[src/rtl/gfpd_pkg.sv]
// Shared definitions for the Goldschmidt divider operand pre-scaler.
// State encoding and Q8.8 reference constants.
package gfpd_pkg;

   typedef enum logic [1:0] {
      IDLE  = 2'd0,
      SHIFT = 2'd1,
      DONE  = 2'd2
   } state_t;

   localparam logic [15:0] Q_ONE    = 16'h0100;
   localparam logic [15:0] Q_TWO    = 16'h0200;
   localparam logic [15:0] RANGE_LO = 16'h0080;
   localparam logic [15:0] RANGE_HI = 16'h00FF;

endpackage

[src/rtl/gfpd_range_cmp.sv]
// Classifies a divisor against the normalised window [0.5,1.0).
// Purely combinational; also used by the divider's convergence check.
module gfpd_range_cmp
   import gfpd_pkg::*;
#(
   parameter int WIDTH = 16
) (
   input  logic [WIDTH-1:0] d,
   output logic             too_big,
   output logic             too_small,
   output logic             in_range
);

   assign too_big   = (d > WIDTH'(RANGE_HI));
   assign too_small = (d < WIDTH'(RANGE_LO));
   assign in_range  = !too_big && !too_small;

endmodule

[src/rtl/gfpd_prescaler.sv]
// Normalises a Q8.8 dividend/divisor pair one bit per cycle until D' is in [0.5,1.0).
// Build option: define GFPD_PRE_SAT_EN to saturate n_out to all-ones when bits were lost.
module gfpd_prescaler
   import gfpd_pkg::*;
#(
   parameter int WIDTH = 16,
   parameter int FRAC  = 8,
   parameter int SHW   = 5
) (
   input  logic             clk,
   input  logic             reset,
   input  logic             in_valid,
   output logic             in_ready,
   input  logic [WIDTH-1:0] n_in,
   input  logic [WIDTH-1:0] d_in,
   output logic             out_valid,
   input  logic             out_ready,
   output logic [WIDTH-1:0] n_out,
   output logic [WIDTH-1:0] d_out,
   output logic [WIDTH-1:0] f0_out,
   output logic [SHW-1:0]   shift_out,
   output logic             dz_out,
   output logic             ovf_out
);

   // 2.0 in the operand's fixed-point format; F0 = 2.0 - D'
   localparam logic [WIDTH-1:0] TWO = WIDTH'(1) << (FRAC + 1);

   state_t           state;
   logic [WIDTH-1:0] n_q;
   logic [WIDTH-1:0] d_q;
   logic [SHW-1:0]   shift_q;
   logic             ovf_q;
   logic             too_big;
   logic             too_small;
   logic             in_range;

   gfpd_range_cmp #(.WIDTH(WIDTH)) u_range_cmp (
      .d         (d_q),
      .too_big   (too_big),
      .too_small (too_small),
      .in_range  (in_range)
   );

   assign in_ready = (state == IDLE);

   // NOTE: every register here is plain flop state (no RAM), so all of it is reset;
   // non-blocking assignments keep the FSM and datapath updates edge-consistent.
   always_ff @(posedge clk or negedge reset) begin
      if (!reset) begin
         state     <= IDLE;
         n_q       <= '0;
         d_q       <= '0;
         shift_q   <= '0;
         ovf_q     <= 1'b0;
         out_valid <= 1'b0;
         n_out     <= '0;
         d_out     <= '0;
         f0_out    <= '0;
         shift_out <= '0;
         dz_out    <= 1'b0;
         ovf_out   <= 1'b0;
      end else begin
         case (state)
            IDLE: begin
               if (in_valid) begin
                  n_q     <= n_in;
                  d_q     <= d_in;
                  shift_q <= '0;
                  ovf_q   <= 1'b0;
                  if (d_in == '0) begin
                     n_out     <= n_in;
                     d_out     <= '0;
                     f0_out    <= '0;
                     shift_out <= '0;
                     dz_out    <= 1'b1;
                     ovf_out   <= 1'b0;
                     out_valid <= 1'b1;
                     state     <= DONE;
                  end else begin
                     state <= SHIFT;
                  end
               end
            end
            SHIFT: begin
               if (too_big) begin
                  n_q     <= n_q >> 1;
                  d_q     <= d_q >> 1;
                  shift_q <= shift_q + SHW'(1);
               end else if (too_small) begin
                  n_q     <= n_q << 1;
                  d_q     <= d_q << 1;
                  shift_q <= shift_q - SHW'(1);
                  ovf_q   <= ovf_q | n_q[WIDTH-1];
               end else if (in_range) begin
`ifdef GFPD_PRE_SAT_EN
                  n_out <= ovf_q ? '1 : n_q;
`else
                  n_out <= n_q;
`endif
                  d_out     <= d_q;
                  f0_out    <= TWO - d_q;
                  shift_out <= shift_q;
                  dz_out    <= 1'b0;
                  ovf_out   <= ovf_q;
                  out_valid <= 1'b1;
                  state     <= DONE;
               end
            end
            DONE: begin
               if (out_ready) begin
                  out_valid <= 1'b0;
                  state     <= IDLE;
               end
            end
            default: state <= IDLE;
         endcase
      end
   end

endmodule

[config.mk]
export PLATFORM = ihp-sg13g2
export DESIGN_NAME = gfpd_prescaler
export DESIGN_NICKNAME = d
export VERILOG_FILES = /design/src/rtl/gfpd_pkg.sv /design/src/rtl/gfpd_range_cmp.sv /design/src/rtl/gfpd_prescaler.sv
export SDC_FILE = /design/constraint.sdc
export NUM_CORES = 1
export LEC_CHECK = 0
export BUFFER_PORTS_ARGS = -buffer_cell sg13g2_buf_2
export CELL_PAD_IN_SITES_DETAIL_PLACEMENT = 2
export CELL_PAD_IN_SITES_GLOBAL_PLACEMENT = 2
export CORE_MARGIN = 30
export CORE_UTILIZATION = 40
export DETAILED_ROUTE_END_ITERATION = 7
export PLACE_DENSITY = 0.86
export SETUP_SLACK_MARGIN = 0.15
export SYNTH_ARGS = -nofsm -noshare
export SYNTH_HDL_FRONTEND = slang
export SYNTH_SLANG_ARGS = --single-unit
[constraint.sdc]
create_clock -name clk -period 3.8 [get_ports clk]
set_input_delay 0.57 -clock clk [delete_from_list [all_inputs] [get_ports clk]]
set_output_delay 0.57 -clock clk [all_outputs]
set_load 0.02 [all_outputs]
# After elaboration in Yosys (flattened, before gate mapping)
# Index checks and enable logic that the tools add are counted.
# word_totals
register_bits,96
latch_bits,0
ramBits,0
mem_bits_ro,0
input_bits,36
output_inout_bits,57
word_cells,102
mem_count,0
# classes
n_addsub,3
mul,0
n_div,0
order_cmp,2
n_eq_ne,10
shift,0
mux,62
bitwise_logic,1
n_reduce_logical,12
# ops
operator,n
2-to-1 mux 16 bit,19
case mux 16 bit (2 select lines),5
2-to-1 mux 5 bit,8
case mux 5 bit (2 select lines),2
2-to-1 mux 1 bit,17
"> comparator 16 x 8 -> 1 bit, second input constant",1
zero test 16 bit,1
"less-than comparator 16 x 8 -> 1 bit, second input constant",1
"subtractor 10 x 16 -> 16 bit, first input constant",1
2-to-1 mux 2 bit,6
"inequality test 2 bit, second input constant",5
AND reduction 7 bit,1
case mux 1 bit (2 select lines),3
case mux 2 bit (3 select lines),1
AND reduction 6 bit,1
"adder 5 x 1 -> 5 bit, second input constant",1
AND reduction 5 bit,1
"subtractor 5 x 1 -> 5 bit, second input constant",1
"inequality test 2 x 1 -> 1 bit, second input constant",2
AND reduction 4 bit,1
"inequality test 3 x 1 -> 1 bit, second input constant",1
case mux 1 bit (3 select lines),1
AND reduction 3 bit,1
nonzero test 3 bit,1
other kinds (7),8

# Longest topological paths before layout
# logic_depth
ltp_word,7
mapped_depth,8
depth_no_buf,5

# Modules after synthesis
# A second synthesis with hierarchy kept.
# hier_totals
cells_unflattened,538
area_unflattened_um2,9109.4
# modules_own_cells
mod,instances,cells_per_inst,area_per_inst_um2,seq_area_each_um2
gfpd_prescaler,1,532,9047.7,4653.9
gfpd_range_cmp,1,6,61.7,0.0

# Worst setup path after synthesis
# No wires, ideal clock.
# synth_path
kind,input to register
start,input d_in[11]
end,register d_out[0]
setup_time_ns,0.128
t_arrival_ns,1.418
t_required_ns,3.672
path_slack_ns,2.255
stages,8
n_path_buf,3
cell_sequence,nor4_1 -> nand4_1 -> a221oi_1 -> buf_1 -> buf_8 -> buf_8 -> nand3_1 -> o21ai_1
# synth_via
elab_chain_cells,3
# synth_rtl
element,line_no,rtl
start: declaration,gfpd_prescaler.sv:15,"input logic [WIDTH-1:0] d_in,"
zero test 16 bit,gfpd_prescaler.sv:71,if (d_in == '0) begin
inequality test 2 x 1 -> 1 bit (no source line),--,
AND reduction 6 bit (no source line),--,
end signal: assignment,gfpd_prescaler.sv:101,d_out <= d_q;
end: declaration,gfpd_prescaler.sv:19,"output logic [WIDTH-1:0] d_out,"
# No other way between the ends.
# A chain may end at the register's enable or synchronous reset.

# Worst setup path after layout
# layout_path
start,input d_in[3]
end,register d_out[1]
# Same word-level chain as after synthesis.

==> key figures <==
Outcome
  – Status: complete, but fails checks
  – Failing checks: fanout limit

Critical path
  – Crit end category: register
  – CP peak stage delay: 600 ps
  – Data required time of the critical path: 3960 ps
  – CP arrival: 2500 ps
  – Critical path buffer and inverter count: 4
  – Most used cell, CP: buf_1
  – Crit path launch: d_in[3]
  – Crit-path leading delay family: buffers and inverters
  – Cell Chain, Critical Path: buf_2 -> nor4_1 -> nand4_1 -> a221oi_1 -> buf_1 -> buf_1 -> buf_1 -> nand3_1 -> o21ai_1
  – Setup crit start kind: input port
  – FF-to-FF Start: d_q[10]$_DFFE_PN0P_
  – Crit path max fanout: 8
  – Setup Crit Path Kind: in2reg
  – Flop-to-flop setup slack: 1560 ps
  – Slowest CP cell: a221oi_1

Timing
  – Tmin final: 2336 ps
  – Clock skew: 2.882 ps
  – Rel. slew slack: 73.73%
  – Tightest Pin Transition: 658.6 ps
  – Hold Vio Cnt, Final: 0
  – Final setup fails: 0
  – Max-slew violations: 0
  – Max-fanout violation count: 1
  – Max Clk Rate: 428.0 MHz
  – Part of the cycle the worst path needs: 61.48%
  – Final TNS setup: 0 ps
  – Unrepaired setup endpoints after global routing: no

Pwr
  – P per Cell Area: 442.2 nW/um^2
  – Worst IR drop on VDD: 4.892 mV
  – Leakage: 681.0 nW

Placement
  – DP Wirelength: 15550 um
  – Final Wtd Congestion: 0.5164
  – Port buffer count: 92
  – Placed Area: 9139 sq um

Layout
  – Area delta synth->final: 19.50%
  – FILL cells: 1280
  – # nets final: 641
  – Share of layout cells above drive strength 1: 18.54%
  – N_diodes: 0
  – Design area: 9894 sq um
  – FF/Latch Area: 4654 sq um
  – Multi-input gate area: 3137 sq um

Clock network
  – CTS Hold Buffers Added: 0
  – Reg clk slew, reported paths: 30 ps
  – Post_cts resized: 0
  – Setup bufs post-CTS: 0
  – CTS Root Cell: buf_8
  – Max H-tree Level: 4
  – Number of buffers created by CTS: 17
  – Clock buffer depth: 2
  – Clock tree from TritonCTS: built
  – Clock sinks: 95
  – Skew-Pair Late Insertion Delay: 300 ps

Floorplan
  – Initial core utilization: 41.25%
  – Die width: 203.9 um
  – Die Y: 203.9 um
  – Ports: 93
  – # rows: 37
  – Die area: 41560 sq um
  – Number of well taps: 0
  – Core Region: 20070 sq um

Yosys
  – Most frequent cells after synthesis: dfrbpq_1 (95), a21oi_1 (64), o21ai_1 (61)
  – FF+latch count, synth: 95
  – Synth top area share: 56.21%
  – Synth unique cells: 29
  – Mapped Area: 8279 sq um
  – Seq/Total Area, Yosys: 56.21%
  – Most frequent cell after synthesis: dfrbpq_1
  – Syn Area/Cell: 17.21 sq um
  – Main synth FF type: dfrbpq_1
  – YS warnings: 1
  – Syn nets: 517
  – Post-synthesis cell count: 481
  – Top post-synthesis cells by area: dfrbpq_1 (56%), a21oi_1 (7.0%), o21ai_1 (6.7%)
  – Leading area contributor after synthesis: dfrbpq_1

GRT
  – GR Util Metal2: 17.14%
  – Global-route wire length before repair: 30280 um
  – Number of global-route vias before repair: 4161
  – All-Layer GR Usage: 6.355%
  – Largest net degree at the start of global routing: 17
  – Initial antenna violation count: 0
  – Total grt overflow: 0
  – Most Crowded Layer GR: Metal2
  – GR Util Metal3: 9.049%
  – Metal4 Usage GRT: 0.1364%

Min path
  – Hold WC Path Type: reg2reg
  – Hold Startpoint: f0_out[10]$_DFFE_PN0P_

Detailed routing
  – DR vias: 3753
  – Vias per cell: 6.214
  – # DRC: 0
  – DR WL/cell: 32.54 um
  – DR iter-0 viols: 208
  – Total wire length: 19650 um
  – Detailed Routing Iterations Pass 1: 4
  – DRT antenna net count: 0

Flow run
  – Total of max-cap violations: 0
placed cells by master (no fill, tap or decap), drive strengths merged, types with 2 or more instances in the layout:
| cell | Yosys | layout |
|---|---|---|
| buf | 42 | 164 |
| dfrbpq | 95 | 95 |
| a21oi | 64 | 64 |
| o21ai | 61 | 61 |
| nand2 | 40 | 40 |
| nor2 | 29 | 29 |
| and2 | 26 | 26 |
| inv | 21 | 22 |
| nor2b | 22 | 22 |
| mux2 | 21 | 21 |
| nand3 | 19 | 19 |
| a21o | 12 | 12 |
| nor4 | 8 | 8 |
| nor3 | 5 | 5 |
| nand4 | 4 | 4 |
| xnor2 | 3 | 3 |
| xor2 | 2 | 2 |
sequential cells by signal (all words and copies together) (netlist names):
name and flops:
ovf_out 1, d_out 16, ovf_q 1, shift_out 5
d_q 16, f0_out 15, shift_q 5, out_valid 1
state 2, n_out 16, dz_out 1, n_q 16
metrics by stage:
stage / utilization (%) / worst slack [ps] / total power [mW] / cells / hold slack, ps
6_report: 49.29 / 1464 / 4.375 / 604 / 273.0
5_1_grt: 49.29 / 1214 / 4.628 / 604 / 287.7
4_1_cts: 49.29 / 1412 / 4.419 / 604 / 278.1
3_5_place_dp: 45.53 / 1113 / 3.466 / 586 / 268.6
3_3_place_gp: 45.53 / 1188 / 3.387 / 586 / 268.1
2_1_floorplan: - / 2255 / 2.988 / 481 / 271.1
final timing paths:
kind	cells after the start	to
setup / recovery	9	d_out[1]$_DFFE_PN0P_
hold / removal	1	f0_out[10]$_DFFE_PN0P_
setup reg to reg	8	d_out[1]$_DFFE_PN0P_
hold reg to reg	1	f0_out[10]$_DFFE_PN0P_
max in group asynchronous	5	n_out[8]$_DFFE_PN0P_
min in group asynchronous	1	d_q[10]$_DFFE_PN0P_
cells by family after synthesis:
group                     Yosys count  share of synthesized area [%]
AOI/OAI and AO/OA                 139                          15.84
xor gates and xnor gates            5                         0.8766
buffers and inverters              63                          5.895
DFF                                95                          56.21
muxes                              21                          4.602
and+or+nand+nor                   158                          16.57
area by class of cell:
type                    instances  area share (%)
clock buffers                  17           7.574
repair buffers                147           12.47
multi-input cells             323           31.71
clock inverters                 1         0.05502
flip-flops and latches         95           47.04
inverters                      21           1.155
where the power goes:
group          switching, mW  total, mW  internal (mW)
registers              0.209       2.10           1.90
clock network          0.300      0.931          0.630
logic                  0.821       1.34          0.519
total                   1.33       4.38           3.04
layer usage:
metal / share of wire (%) / up-vias / wire [um]
Metal2: 58 / 1760 / 11380
Metal3: 40 / 38 / 7934
Metal1: - / 1955 / -
Metal5: 0 / - / 0
Metal4: 1.7 / 0 / 338
(Power assumes the default switching activity.)
